<file path="src/rtl/mydesign_ctrl_pkg.sv">
// Shared definitions for the mydesign datapath sequencer: state encoding,
// default length width and the idle drive levels of the datapath controls.
package mydesign_ctrl_pkg;

    typedef enum logic [2:0] {
        S_IDLE  = 3'd0,
        S_SH0   = 3'd1,
        S_SH1   = 3'd2,
        S_COUNT = 3'd3,
        S_HOLD  = 3'd4,
        S_DONE  = 3'd5
    } state_e;

    localparam int unsigned LEN_W_DEF = 4;

    // din1 is inverted inside the datapath, so 1 here shifts in a 0
    localparam logic DIN1_IDLE    = 1'b1;
    localparam logic UP1_DN0_IDLE = 1'b1;

endpackage

</file>
<file path="src/rtl/mydesign_ctrl_shadow_cnt.sv">
// 2-bit up/down counter mirroring the datapath counter; steps every cycle
// and wraps modulo 4.
module mydesign_ctrl_shadow_cnt (
    input  logic       clk,
    input  logic       n_rst,
    input  logic       up1_dn0_i,
    output logic [1:0] cnt_o
);

    logic [1:0] cnt_q;
    logic [1:0] cnt_d;

    always_comb begin
        cnt_d = up1_dn0_i ? cnt_q + 2'd1 : cnt_q - 2'd1;
    end

    always_ff @(posedge clk or negedge n_rst) begin
        if (!n_rst) begin
            cnt_q <= '0;
        end else begin
            cnt_q <= cnt_d;
        end
    end

    assign cnt_o = cnt_q;

endmodule

</file>
<file path="src/rtl/mydesign_seq_ctrl.sv">
// Command-driven sequencer producing din1/up1_dn0/sel for the mydesign
// datapath: shift a 2-bit pattern, count for len cycles, set sel, pulse done.
module mydesign_seq_ctrl
    import mydesign_ctrl_pkg::*;
#(
    parameter int unsigned LEN_W = LEN_W_DEF
) (
    input  logic             clk,
    input  logic             n_rst,
    input  logic             cmd_valid,
    output logic             cmd_ready,
    input  logic [1:0]       cmd_pattern,
    input  logic             cmd_dir,
    input  logic [LEN_W-1:0] cmd_len,
    input  logic             cmd_inv,
    input  logic             abort,
    output logic             din1,
    output logic             up1_dn0,
    output logic             sel,
    output logic             busy,
    output logic             done,
    output logic             aborted,
    output logic [1:0]       shadow_cnt
);

    state_e           state_q, state_d;
    logic [LEN_W-1:0] cnt_q, cnt_d;
    logic [LEN_W-1:0] len_q;
    logic             pat1_q;
    logic             dir_q;
    logic             inv_q;
    logic             din1_q, up1_dn0_q, sel_q, done_q, aborted_q;
    logic             accept;
    logic             abort_hit;

    assign accept    = (state_q == S_IDLE) && cmd_valid;
    assign abort_hit = abort && (state_q != S_IDLE) && (state_q != S_DONE);

    always_comb begin
        state_d = state_q;
        cnt_d   = cnt_q;
        unique case (state_q)
            S_IDLE:  if (cmd_valid) state_d = S_SH0;
            S_SH0:   state_d = S_SH1;
            S_SH1: begin
                if (len_q != '0) begin
                    state_d = S_COUNT;
                    cnt_d   = len_q;
                end else begin
                    state_d = S_HOLD;
                end
            end
            S_COUNT: begin
                cnt_d = cnt_q - LEN_W'(1);
                if (cnt_q == LEN_W'(1)) state_d = S_HOLD;
            end
            S_HOLD:  state_d = S_DONE;
            S_DONE:  state_d = S_IDLE;
            default: state_d = S_IDLE;
        endcase
        if (abort_hit) state_d = S_IDLE;
    end

    // Outputs are registered from state_d so they line up with the state they
    // belong to. pattern[0] is consumed straight off the command bus on
    // acceptance, so only pattern[1] needs holding.
    always_ff @(posedge clk or negedge n_rst) begin
        if (!n_rst) begin
            state_q   <= S_IDLE;
            cnt_q     <= '0;
            len_q     <= '0;
            pat1_q    <= 1'b0;
            dir_q     <= 1'b0;
            inv_q     <= 1'b0;
            din1_q    <= DIN1_IDLE;
            up1_dn0_q <= UP1_DN0_IDLE;
            sel_q     <= 1'b0;
            done_q    <= 1'b0;
            aborted_q <= 1'b0;
        end else begin
            state_q <= state_d;
            cnt_q   <= cnt_d;
            if (accept) begin
                len_q  <= cmd_len;
                pat1_q <= cmd_pattern[1];
                dir_q  <= cmd_dir;
                inv_q  <= cmd_inv;
            end
            unique case (state_d)
                S_SH0:   din1_q <= ~cmd_pattern[0];
                S_SH1:   din1_q <= ~pat1_q;
                default: din1_q <= DIN1_IDLE;
            endcase
            up1_dn0_q <= (state_d == S_COUNT) ? dir_q : UP1_DN0_IDLE;
            if ((state_d == S_HOLD) && (state_q != S_HOLD)) sel_q <= inv_q;
            done_q    <= (state_d == S_DONE);
            aborted_q <= abort_hit;
        end
    end

    mydesign_ctrl_shadow_cnt u_shadow (
        .clk       (clk),
        .n_rst     (n_rst),
        .up1_dn0_i (up1_dn0_q),
        .cnt_o     (shadow_cnt)
    );

    assign cmd_ready = (state_q == S_IDLE);
    assign busy      = (state_q != S_IDLE);
    assign din1      = din1_q;
    assign up1_dn0   = up1_dn0_q;
    assign sel       = sel_q;
    assign done      = done_q;
    assign aborted   = aborted_q;

endmodule

</file>
<file path="config.mk">
export PLATFORM = ihp-sg13g2
export DESIGN_NAME = mydesign_seq_ctrl
export DESIGN_NICKNAME = d
export VERILOG_FILES = /design/src/rtl/mydesign_ctrl_pkg.sv /design/src/rtl/mydesign_ctrl_shadow_cnt.sv /design/src/rtl/mydesign_seq_ctrl.sv
export SDC_FILE = /design/constraint.sdc
export NUM_CORES = 1
export LEC_CHECK = 0
export ABC_AREA = 1
export BUFFER_PORTS_ARGS = -buffer_cell sg13g2_buf_4
export CAP_MARGIN = 20
export CORE_MARGIN = 18
export CORE_UTILIZATION = 40
export DETAILED_ROUTE_END_ITERATION = 8
export PLACE_DENSITY = 0.65
export RECOVER_POWER = 100
export SLEW_MARGIN = 20
export SYNTH_ARGS = -nofsm -noshare
export SYNTH_HDL_FRONTEND = slang
export SYNTH_SLANG_ARGS = --single-unit
export TNS_END_PERCENT = 100
</file>
<file path="constraint.sdc">
create_clock -name clk -period 0.9 [get_ports clk]
set_input_delay 0.045 -clock clk [delete_from_list [all_inputs] [get_ports clk]]
set_output_delay 0.045 -clock clk [all_outputs]
set_load 0.005 [all_outputs]
</file>
==> results of run 1 <==
## area by class of cell
type	instances	area, sq um
clock buffers	5	45.4
inverters	14	96.2
fillers	245	1790
flip-flops and latches	21	1040
repair buffers	48	572
clock inverters	3	16.3
multi-input cells	72	795
## kinds of logic (layout without fill, tap and decap cells)
kind of cell,count (synthesis),count (layout),synth area share (%)
and+or+nand+nor,50,50,24.7
DFF,21,21,55.6
AOI/OAI and AO/OA,14,14,7.45
buffers and inverters,14,70,5.20
xor gates and xnor gates,4,4,3.14
muxes,4,4,3.92
## synth_stat cells
cell type	instances
and2_1	1
a21oi_1	5
nor3_1	3
nand2b_2	2
nand2_1	12
nor2_1	12
nand3_1	4
nor2_2	3
nor2b_2	1
mux2_1	4
xor2_1	1
o21ai_1	7
inv_4	1
nor2b_1	1
nand2b_1	1
dfrbpq_1	21
xnor2_1	3
a21oi_2	2
inv_1	11
inv_8	1
nand2_2	7
nor3_2	1
nand3b_1	2
inv_2	1
## sequential cells by signal (all words and copies together) (netlist names)
name	cells
state_q	3
done	1
inv_q	1
din1	1
pat1_q	1
cnt_q	4
dir_q	1
sel	1
up1_dn0	1
aborted	1
len_q	4
u_shadow.cnt_o	2
## per-layer routing
| metal | global-route usage [%] | vias to the layer above |
|---|---|---|
| Metal1 | - | 468 |
| Metal2 | 11.6 | 352 |
| Metal3 | 6.60 | 10 |
| Metal4 | 0 | 0 |
| Metal5 | 0 | - |
## timing repair
item,in CTS,in global routing
endpoints found under the hold margin,0,0
hold buffers,0,0
endpoints found under the setup margin,9,11
setup buffers,4,8
gates resized for setup,13,17
pin swaps,4,8
## worst min-delay path, cell delays in order
cell and delay (ns):
buf_4 0.06, inv_1 0.03, o21ai_1 0.05
## stage by stage
stage | worst slack [ns] | utilization, % | std cells | setup TNS, ns
after detailed placement | -0.0345 | 52.6 | 144 | -0.0503
after global routing | -0.105 | 58.9 | 163 | -0.418
after floorplan | 0.0645 | - | 107 | 0
after global placement | -0.0301 | 52.6 | 144 | -0.0516
final | -0.0154 | 58.9 | 163 | -0.0182
after CTS | 0.00113 | 55.3 | 155 | 0
## layout by cell type (no fill, tap or decap)
cell type | netlist | layout
inv_4 | 1 | 1
nor2b_2 | 1 | 2
buf_2 | 0 | 7
nand2_2 | 7 | 10
nand3_1 | 4 | 4
nor3_1 | 3 | 2
inv_1 | 11 | 14
nor2_1 | 12 | 5
dfrbpq_2 | 0 | 5
mux2_1 | 4 | 4
o21ai_1 | 7 | 7
nand2_1 | 12 | 9
a21oi_2 | 2 | 6
buf_4 | 0 | 12
dlygate4sd2_1 | 0 | 7
inv_2 | 1 | 1
nor3_2 | 1 | 2
a21oi_1 | 5 | 1
nand2b_1 | 1 | 1
buf_8 | 0 | 5
and2_1 | 1 | 1
inv_8 | 1 | 1
xnor2_1 | 3 | 3
xor2_1 | 1 | 1
nand3b_1 | 2 | 2
dfrbpq_1 | 21 | 16
nor2_2 | 3 | 10
nand2b_2 | 2 | 2
buf_1 | 0 | 22
## worst paths after layout
check	from	endpoint	cells past startpoint
setup / recovery	state_q[0]	sel	8
hold / removal	cmd_pattern[1]	pat1_q	3
setup reg to reg	state_q[0]	sel	8
hold reg to reg	u_shadow.cnt_o[0]	u_shadow.cnt_o[0]	1
max in group asynchronous	n_rst	done	2
min in group asynchronous	n_rst	len_q[1]	1
## report_power, final
group	switching (mW)	internal, mW	total [mW]
Sequential	0.161	1.80	1.96
Combinational	0.705	0.831	1.54
Clock	0.202	0.121	0.323
==> results by group, run 1 <==
Timing
  – Final WS setup: -0.0154 ns
  – Hold_ws: approximately 0.011 ns
  – RSZ-0062 raised after global routing: yes
  – Fin crit share: 102%
  – Clock Skew: 0.00957 ns
  – Max Clk Rate: around 1.1 GHz
  – Max-fanout violation count: 0
  – Final-report hold violation count: 0
  – Slew at the pin with the worst max-slew slack: 0.213 ns
  – # setup viols final: 2
  – Relative slew margins: around nine tenths
  – Min Tclk post-route: ~0.92 ns
  – Max-slew violations: 0

Synthesis
  – Synth Area per Inst: 17.3 sq um
  – Cell Area, Synth: 0.00185 sq mm
  – Yosys top cell area share: 55.6%
  – Synth unique cells: 24
  – Yosys warning count: 1
  – Main area contributors after synthesis: dfrbpq_1, nand2_1, nor2_1
  – Cell count after synthesis: ~110
  – Yosys top cell by area: dfrbpq_1
  – Post-Syn Nets: 119
  – Synthesis-stage register bit count: 21
  – Sequential area share after synthesis: a little under three fifths

Placed design
  – DP Wirelength: 2470 um
  – Placed Area: approximately 0.0023 sq mm
  – PortBufs: 20
  – GPL Wtd Cong: 0.472

Drt
  – Wl on Metal2: 2020 um
  – Top Layer Used: Metal4
  – DR vias: 830
  – Post-detailed-routing wire length: 3340 um
  – WL per Instance: between 20 and 25 um
  – 1st-iter DRT viols: 53
  – DRC: 0
  – Antenna Nets Post-Route: 0
  – DR pass1 iterations: 4
  – Detailed-routed wire length on Metal3: 1260 um
  – DR WL Metal4: 53 um
  – Via-to-Cell Ratio: 5.09

Clock tree
  – CTS tree: done
  – Num CTS Buffers: 5
  – Reg clk slew, reported paths: roughly 0.070 ns
  – Buffer depth of the longest clock path: 2
  – CTS H-tree depth: 2
  – CTS sink cnt: 21
  – CTS root buf: buf_2
  – Worst skew pair latency: 0.20 ns

Worst setup path
  – CP Buf/Inv Count: 1
  – Worst Setup Path Type: register to register
  – Worst EP required: 0.99 ns
  – Slowest CP cell: dfrbpq_2
  – Cells along the critical path: buf_8 > nand3_1 > nor2_2 > nor2b_2 > nand2_2 > nand3_1 > nand2_1 > nand2_1
  – CP top delay family: simple AND/OR/NAND/NOR gates
  – Crit-path max cell delay: around 0.23 ns
  – R2R Setup Slk: -0.02 ns
  – Critical path data arrival time: 1.01 ns
  – CP max FO: 4
  – Setup crit start kind: register
  – Worst setup EP type: register

Power
  – PD cells: 1490 mW/mm^2
  – Max IR drop VDD: 0.00738 V
  – Static Leak: 127 nW
  – Final total power: 3.82 mW

Floorplan
  – # Taps: 0
  – Die height: approximately 100 um
  – Die width: 104 um
  – I/O Pins: 21
  – DIE AREA: approximately 0.011 sq mm
  – Row cnt: 17
  – CORE AREA: 0.00435 sq mm
  – Initial Util: 42.6%

Cells and area
  – Share of cells above drive strength 1: about two fifths
  – Antenna Cells: 0
  – Finished Cell Area: 0.00256 sq mm
  – Final #Nets: 174
  – P&R area growth vs syn: 38.4%

Global route
  – Initial antenna violation count: 0
  – Pin count of the biggest net entering global routing: 9
  – Grt ovf: 0
  – First-pass GRT wire length: 5180 um
  – Tot GR Track Use: 4.39%
  – Vias in the first global route: 877

Job
  – Total of max-cap violations: 0

Status
  – Status: finished with violations
  – Failing checks: setup timing

Worst hold path
  – Hold Path Class: input port to register
No activity file was read; power rests on OpenSTA's default activity.
==> inputs of run 2 (changes only) <==
Settings changed: CTS_BUF_LIST from default to sg13g2_buf_8, CTS_CLUSTER_SIZE from default to 5, PLACE_DENSITY 0.65 to 0.63.
Clock period 0.9 ns to 1.1 ns, I/O delays scaled along.
==> results by group, run 2 (synthesized netlist as in run 1, its figures left out) <==
Status
  – Status: finished clean

Clock tree
  – Post-CTS Resized: 0 (-13)
  – CTS tree: done
  – Worst skew pair latency: 0.14 ns (-0.06 ns)
  – Buffer depth of the longest clock path: 2 (unchanged)
  – CTS root buf: buf_8
  – Post-CTS Setup Bufs: 0 (-4)
  – CTS sink cnt: 21 (unchanged)
  – Num CTS Buffers: 5 (unchanged)
  – CTS H-tree depth: 2 (unchanged)
  – Reg clk slew, reported paths: 0.03 ns (-0.04 ns)
  – Hold Buf Count CTS: 0 (unchanged)

Placed design
  – DP Wirelength: 2390 um (-3.0%)
  – PortBufs: 20 (unchanged)
  – GPL Wtd Cong: 0.491 (+4.0%)
  – DP Worst Slack: 0.129 ns (+0.164 ns)

Floorplan
  – CORE AREA: 0.00435 sq mm (unchanged)
  – Initial Util: 42.6% (unchanged)
  – Die width: 104 um (unchanged)
  – # Taps: 0 (unchanged)
  – Row cnt: 17 (unchanged)
  – I/O Pins: 21 (unchanged)
  – Die height: 104 um (unchanged)
  – DIE AREA: 0.0108 sq mm (unchanged)

Timing
  – Final WS setup: 0.115 ns (+0.130 ns)
  – # setup viols final: 0 (-2)
  – Slew at the pin with the worst max-slew slack: 0.227 ns (+0.0144 ns)
  – Max Clk Rate: 1.01 GHz (-7.1%)
  – Relative slew margins: 90.9% (-0.57 points)
  – RSZ-0062 raised after global routing: no
  – Clock Skew: 0.00132 ns (-0.00825 ns)
  – Max-fanout violation count: 0 (unchanged)
  – Max-slew violations: 0 (unchanged)
  – Min Tclk post-route: 0.985 ns (+0.0699 ns)
  – Fin Setup TNS: 0 ns (+0.0182 ns)
  – Fin crit share: 89.6% (-12 points)
  – Final-report hold violation count: 0 (unchanged)
  – Hold_ws: 0.0910 ns (+0.0799 ns)

Global route
  – Tot GR Track Use: 4.32% (-0.078 points)
  – Pin count of the biggest net entering global routing: 9 (unchanged)
  – First-pass GRT wire length: 4950 um (-4.5%)
  – Initial antenna violation count: 0 (unchanged)
  – Vias in the first global route: 838 (-4.4%)
  – Grt ovf: 0 (unchanged)

Drt
  – Antenna Nets Post-Route: 0 (unchanged)
  – WL per Instance: 21.2 um (+3.6%)
  – DRC: 0 (unchanged)
  – DR vias: 784 (-5.5%)
  – Post-detailed-routing wire length: 2950 um (-12%)
  – Via-to-Cell Ratio: 5.64 (+11%)
  – DR pass1 iterations: 4 (unchanged)
  – 1st-iter DRT viols: 34 (-36%)

Worst setup path
  – Worst Setup Path Type: register to register
  – Worst setup EP type: register
  – CP max FO: 8 (+4)
  – Slowest CP cell: dfrbpq_1
  – Critical path data arrival time: 1.01 ns (about the same)
  – Worst EP required: 1.12 ns (+0.13 ns)
  – Most used cell, CP: nand2_2
  – Crit-path max cell delay: 0.22 ns (about the same)
  – Setup crit start kind: register
  – Cells along the critical path: nor2_2 > nand2_2 > inv_4 > nand2_2 > buf_1 > mux2_1

Cells and area
  – Largest registers: cnt_q (4), len_q (4), state_q (3)
  – Final Util: 52.6% (-6.3 points)
  – Commonest non-fill, non-tap cell in the layout: dfrbpq_1
  – P&R area growth vs syn: 23.6%
  – Area occupied by multi-input gates: 717 sq um (-9.8%)
  – Fillers: 249 (+1.6%)
  – Antenna Cells: 0 (unchanged)
  – Commonest non-fill, non-tap cells in the layout: dfrbpq_1, inv_1, nand2_1
  – Final #Nets: 150 (-14%)
  – Register area: 0.00103 sq mm (-0.87%)
  – Share of cells above drive strength 1: 24.5% (-15 points)

Power
  – Static Leak: 141 nW (+12%)
  – P_int: 2.24 mW (-19%)
  – Sw Ratio: 25.5% (-2.4 points)
  – Clock share of power: 17.7% (+9.2 points)
  – Reg power frac: 53.4% (+2.1 points)
  – Switching power: 0.767 mW (-28%)
  – Max IR drop VDD: 0.0150 V (+100%)
  – PD cells: 1310 mW/mm^2 (-12%)
  – Comb pwr share: 28.9% (-11 points)

Worst hold path
  – Hold Path Class: input port to register

Job
  – Total of max-cap violations: 0 (unchanged)
## run 2: changes by cell type in the layout (fill, tap and decap cells not counted), moves of 4 or more
| cell | change |
|---|---|
| buf_1 | -17 |
| buf_2 | -7 |
| nor2_1 | +7 |
| nor2_2 | -7 |
| a21oi_1 | +5 |
| a21oi_2 | -5 |
| dfrbpq_1 | +5 |
| dfrbpq_2 | -5 |
| nand2_1 | +4 |
| nand2_2 | -4 |
## run 2: metal layers
layer	vias up	track usage (%)	part of all wire [%]	wire, um
Metal1	420	-	-	-
Metal2	360	10.4	53	1550
Metal3	4	7.27	46	1370
Metal4	0	0	1.0	30
Metal5	-	0	0	0
## run 2: power by group through the flow
stage          Clock (mW)  Combinational [mW]  Sequential [mW]
4_1_cts             0.545               0.898             1.61
3_5_place_dp            0               0.892             1.62
5_1_grt             0.579               0.976             1.63
2_1_floorplan           0               0.594             1.58
6_report            0.532               0.868             1.60
3_3_place_gp            0               0.864             1.61
## run 2: worst max-delay path, delay by kind of cell, from the launching register on
| kind | cells | cell delay, ns |
|---|---|---|
| simple gates | 3 | 0.27 |
| mux | 1 | 0.17 |
| buf+inv | 2 | 0.21 |
| flops | 1 | 0.22 |
## run 2: worst paths after layout
kind | endpoint | start | slack (ns) | cells after the start
min | pat1_q | cmd_pattern[1] | 0.09 | 3
min in group asynchronous | len_q[3] | n_rst | 0.26 | 1
max | len_q[0] | state_q[1] | 0.11 | 6
max reg2reg | len_q[0] | state_q[1] | 0.11 | 6
min reg2reg | u_shadow.cnt_o[0] | u_shadow.cnt_o[0] | 0.27 | 1
max in group asynchronous | u_shadow.cnt_o[1] | n_rst | 0.55 | 2
## run 2: final cells by class
cell class                 instances  area share [%]
sequential                        21            45.0
multi-input combinational         72            31.3
timing repair buffer              24            13.6
clock inverter                     3           0.714
clock buffer                       5            5.15
inverter                          14            4.20
## run 2: stage by stage
stage,std cells,power (mW),instance area (sq um)
final,139,3.00,2290
after global routing,139,3.18,2290
after CTS,139,3.05,2300
after detailed placement,131,2.51,2170
after global placement,131,2.48,2170
after floorplan,107,2.17,1850
==> inputs of run 3 (changes only) <==
Settings changed: ABC_AREA 1 to default.
==> results by group, run 3 <==
Timing
  – RSZ-0062 raised after global routing: no
  – Final-report hold violation count: 0 (unchanged)
  – Fin crit share: 87.3% (-2.3 points)
  – Max-slew violations: 0 (unchanged)
  – Max-fanout violation count: 0 (unchanged)
  – Final WS setup: 0.140 ns (+0.0250 ns)
  – Fin Setup TNS: 0 ns (unchanged)
  – Clock Skew: 0.00284 ns (+0.00152 ns)
  – Max Clk Rate: 1.04 GHz (+2.6%)
  – Relative slew margins: 91.3% (+0.33 points)
  – Min Tclk post-route: 0.960 ns (-0.0250 ns)
  – Slew at the pin with the worst max-slew slack: 0.219 ns (-0.00815 ns)
  – # setup viols final: 0 (unchanged)

Global route
  – Initial antenna violation count: 0 (unchanged)
  – First-pass GRT wire length: 5170 um (+4.4%)
  – Vias in the first global route: 819 (-2.3%)
  – Pin count of the biggest net entering global routing: 9 (unchanged)
  – Tot GR Track Use: 4.61% (+0.29 points)
  – Grt ovf: 0 (unchanged)

Status
  – Status: finished clean

Placed design
  – DP Worst Slack: 0.153 ns (+0.0234 ns)
  – GPL Wtd Cong: 0.470 (-4.2%)
  – DP Wirelength: 2360 um (-1.1%)
  – PortBufs: 20 (unchanged)

Worst setup path
  – CP max FO: 8 (unchanged)
  – R2R cell count: 4 (-2)
  – Worst setup EP type: register
  – CP top delay family: flip-flops
  – R2R Setup Slk: 0.14 ns (+0.03 ns)
  – Slowest CP cell: dfrbpq_1
  – Setup crit start kind: register
  – Cells along the critical path: buf_1 > and3_1 > o21ai_1 > mux2_1
  – Worst EP required: 1.12 ns (about the same)
  – CP Depth: 4 (-2)
  – Critical path data arrival time: 0.98 ns (-0.03 ns)
  – Crit-path max cell delay: 0.26 ns (+0.04 ns)
  – CP Buf/Inv Count: 1 (-1)
  – Worst Setup Path Type: register to register

Floorplan
  – Die width: 104 um (-0.19%)
  – CORE AREA: 0.00432 sq mm (-0.71%)
  – Row cnt: 17 (unchanged)
  – I/O Pins: 21 (unchanged)
  – # Taps: 0 (unchanged)
  – DIE AREA: 0.0108 sq mm (-0.38%)
  – Initial Util: 42.6% (+0.052 points)
  – Die height: 104 um (-0.19%)

Cells and area
  – Largest registers: cnt_q (4), len_q (4), state_q (3)
  – Commonest non-fill, non-tap cells in the layout: dfrbpq_1, buf_4, inv_1
  – Antenna Cells: 0 (unchanged)
  – Commonest non-fill, non-tap cell in the layout: dfrbpq_1
  – Fillers: 241 (-3.2%)
  – P&R area growth vs syn: 23.1%
  – Area occupied by multi-input gates: 737 sq um (+2.8%)
  – Share of cells above drive strength 1: 16.4% (-8.1 points)
  – Register area: 0.00103 sq mm (unchanged)
  – Final #Nets: 139 (-7.3%)

Clock tree
  – Num CTS Buffers: 5 (unchanged)
  – Post-CTS Resized: 0 (unchanged)
  – CTS root buf: buf_8
  – CTS H-tree depth: 2 (unchanged)
  – CTS tree: done
  – Worst skew pair latency: 0.14 ns (about the same)
  – Hold Buf Count CTS: 0 (unchanged)
  – Post-CTS Setup Bufs: 0 (unchanged)
  – Reg clk slew, reported paths: 0.03 ns (about the same)
  – Buffer depth of the longest clock path: 2 (unchanged)
  – CTS sink cnt: 21 (unchanged)

Drt
  – WL per Instance: 23.9 um (+13%)
  – Antenna Nets Post-Route: 0 (unchanged)
  – DR vias: 801 (+2.2%)
  – DRC: 0 (unchanged)
  – 1st-iter DRT viols: 79 (+130%)
  – Via-to-Cell Ratio: 6.26 (+11%)
  – Post-detailed-routing wire length: 3060 um (+3.7%)
  – DR pass1 iterations: 4 (unchanged)

Synthesis
  – Synth unique cells: 31 (+29%)
  – Main area contributors after synthesis: dfrbpq_1, mux2_1, o21ai_1
  – Top post-synthesis cells by count: dfrbpq_1, o21ai_1, inv_1, mux2_1
  – Mux contribution to synthesized area: 7.99% (+4.1 points)
  – Post-Syn Nets: 108 (-9.2%)
  – Simple-Gate Fraction of Synth Area: 18.5% (-6.2 points)
  – Sequential area share after synthesis: 55.9% (+0.33 points)
  – Yosys warning count: 1 (unchanged)
  – Leading cell type by number of instances after synthesis: dfrbpq_1
  – Cell count after synthesis: 96 (-10%)
  – Xor and xnor area share after synthesis: 2.37% (-0.77 points)
  – Synthesis-stage register bit count: 21 (unchanged)
  – Yosys top cell area share: 55.9% (+0.33 points)
  – Post-synthesis compound-gate area fraction: 11.4% (+4.0 points)
  – Top_reg_cell synth: dfrbpq_1
  – Largest family of logic cells by synthesized area: simple AND/OR/NAND/NOR gates
  – Synth Area per Inst: 19.2 sq um (+11%)
  – Cell Area, Synth: 0.00184 sq mm (-0.59%)
  – Yosys top cell by area: dfrbpq_1

Power
  – Sw Ratio: 24.2% (-1.4 points)
  – Switching power: 0.701 mW (-8.6%)
  – Comb pwr share: 25.8% (-3.1 points)
  – Reg power frac: 55.5% (+2.1 points)
  – Clock share of power: 18.7% (+1.0 points)
  – Static Leak: 142 nW (+0.73%)
  – P_int: 2.20 mW (-1.7%)
  – Max IR drop VDD: 0.0112 V (-25%)
  – PD cells: 1280 mW/mm^2 (-2.5%)

Worst hold path
  – Hold Path Class: input port to register
  – Worst hold path cell count: 2 (-1)

Job
  – Total of max-cap violations: 0 (unchanged)
-- run 3: cell types whose count changed after synthesis, sizes merged, moves of 2 or more --
| cell | change |
|---|---|
| o21ai | +2 |
| mux2 | +4 |
| a22oi | +4 |
| a21o | +2 |
| nor2 | -10 |
| or3 | +2 |
| nor4 | +2 |
| buf | +2 |
| a21oi | -2 |
| nand3 | -2 |
| nand2 | -13 |
| inv | -7 |
| and3 | +2 |
-- run 3: kinds of logic after synthesis --
kind of cell	Yosys count
and+or+nand+nor	34
AOI/OAI and AO/OA	21
DFF	21
buffers and inverters	9
muxes	8
xor gates and xnor gates	3
-- run 3: power by group through the flow --
stage	clock [mW]	combinational (mW)	sequential, mW
2_1_floorplan	0	0.510	1.58
3_3_place_gp	0	0.760	1.62
3_5_place_dp	0	0.768	1.63
4_1_cts	0.550	0.776	1.62
5_1_grt	0.594	0.829	1.65
6_report	0.542	0.747	1.61
-- run 3: per-layer routing --
layer | routed length (um) | vias to the layer above | GRT usage (%)
Metal1 | - | 419 | -
Metal5 | 0 | - | 0
Metal3 | 1340 | 20 | 7.00
Metal4 | 103 | 0 | 0
Metal2 | 1620 | 362 | 12.1
-- run 3: final cells by class --
cell class	count	area share (%)
Clock inverter	3	0.721
Sequential cell	21	45.4
Multi-Input combinational cell	66	32.5
Clock buffer	5	5.21
Timing Repair Buffer	26	14.4
Inverter	7	1.68
-- run 3: stage by stage --
step	total power, mW	area (sq um)	hold WS (ns)	instances	util [%]
CTS	2.95	2280	0.0634	128	52.7
detailed placement	2.40	2140	0.212	120	49.6
global route	3.07	2260	0.0614	128	52.4
global placement	2.38	2140	0.206	120	49.6
floorplan	2.09	1840	0.108	96	-
finish	2.90	2260	0.0664	128	52.4
-- run 3: worst paths after layout --
kind	start	to
hold / removal	abort	state_q[2]
setup / recovery	state_q[0]	sel
min in group asynchronous	n_rst	len_q[0]
setup reg to reg	state_q[0]	sel
hold reg to reg	dir_q	up1_dn0
max in group asynchronous	n_rst	din1
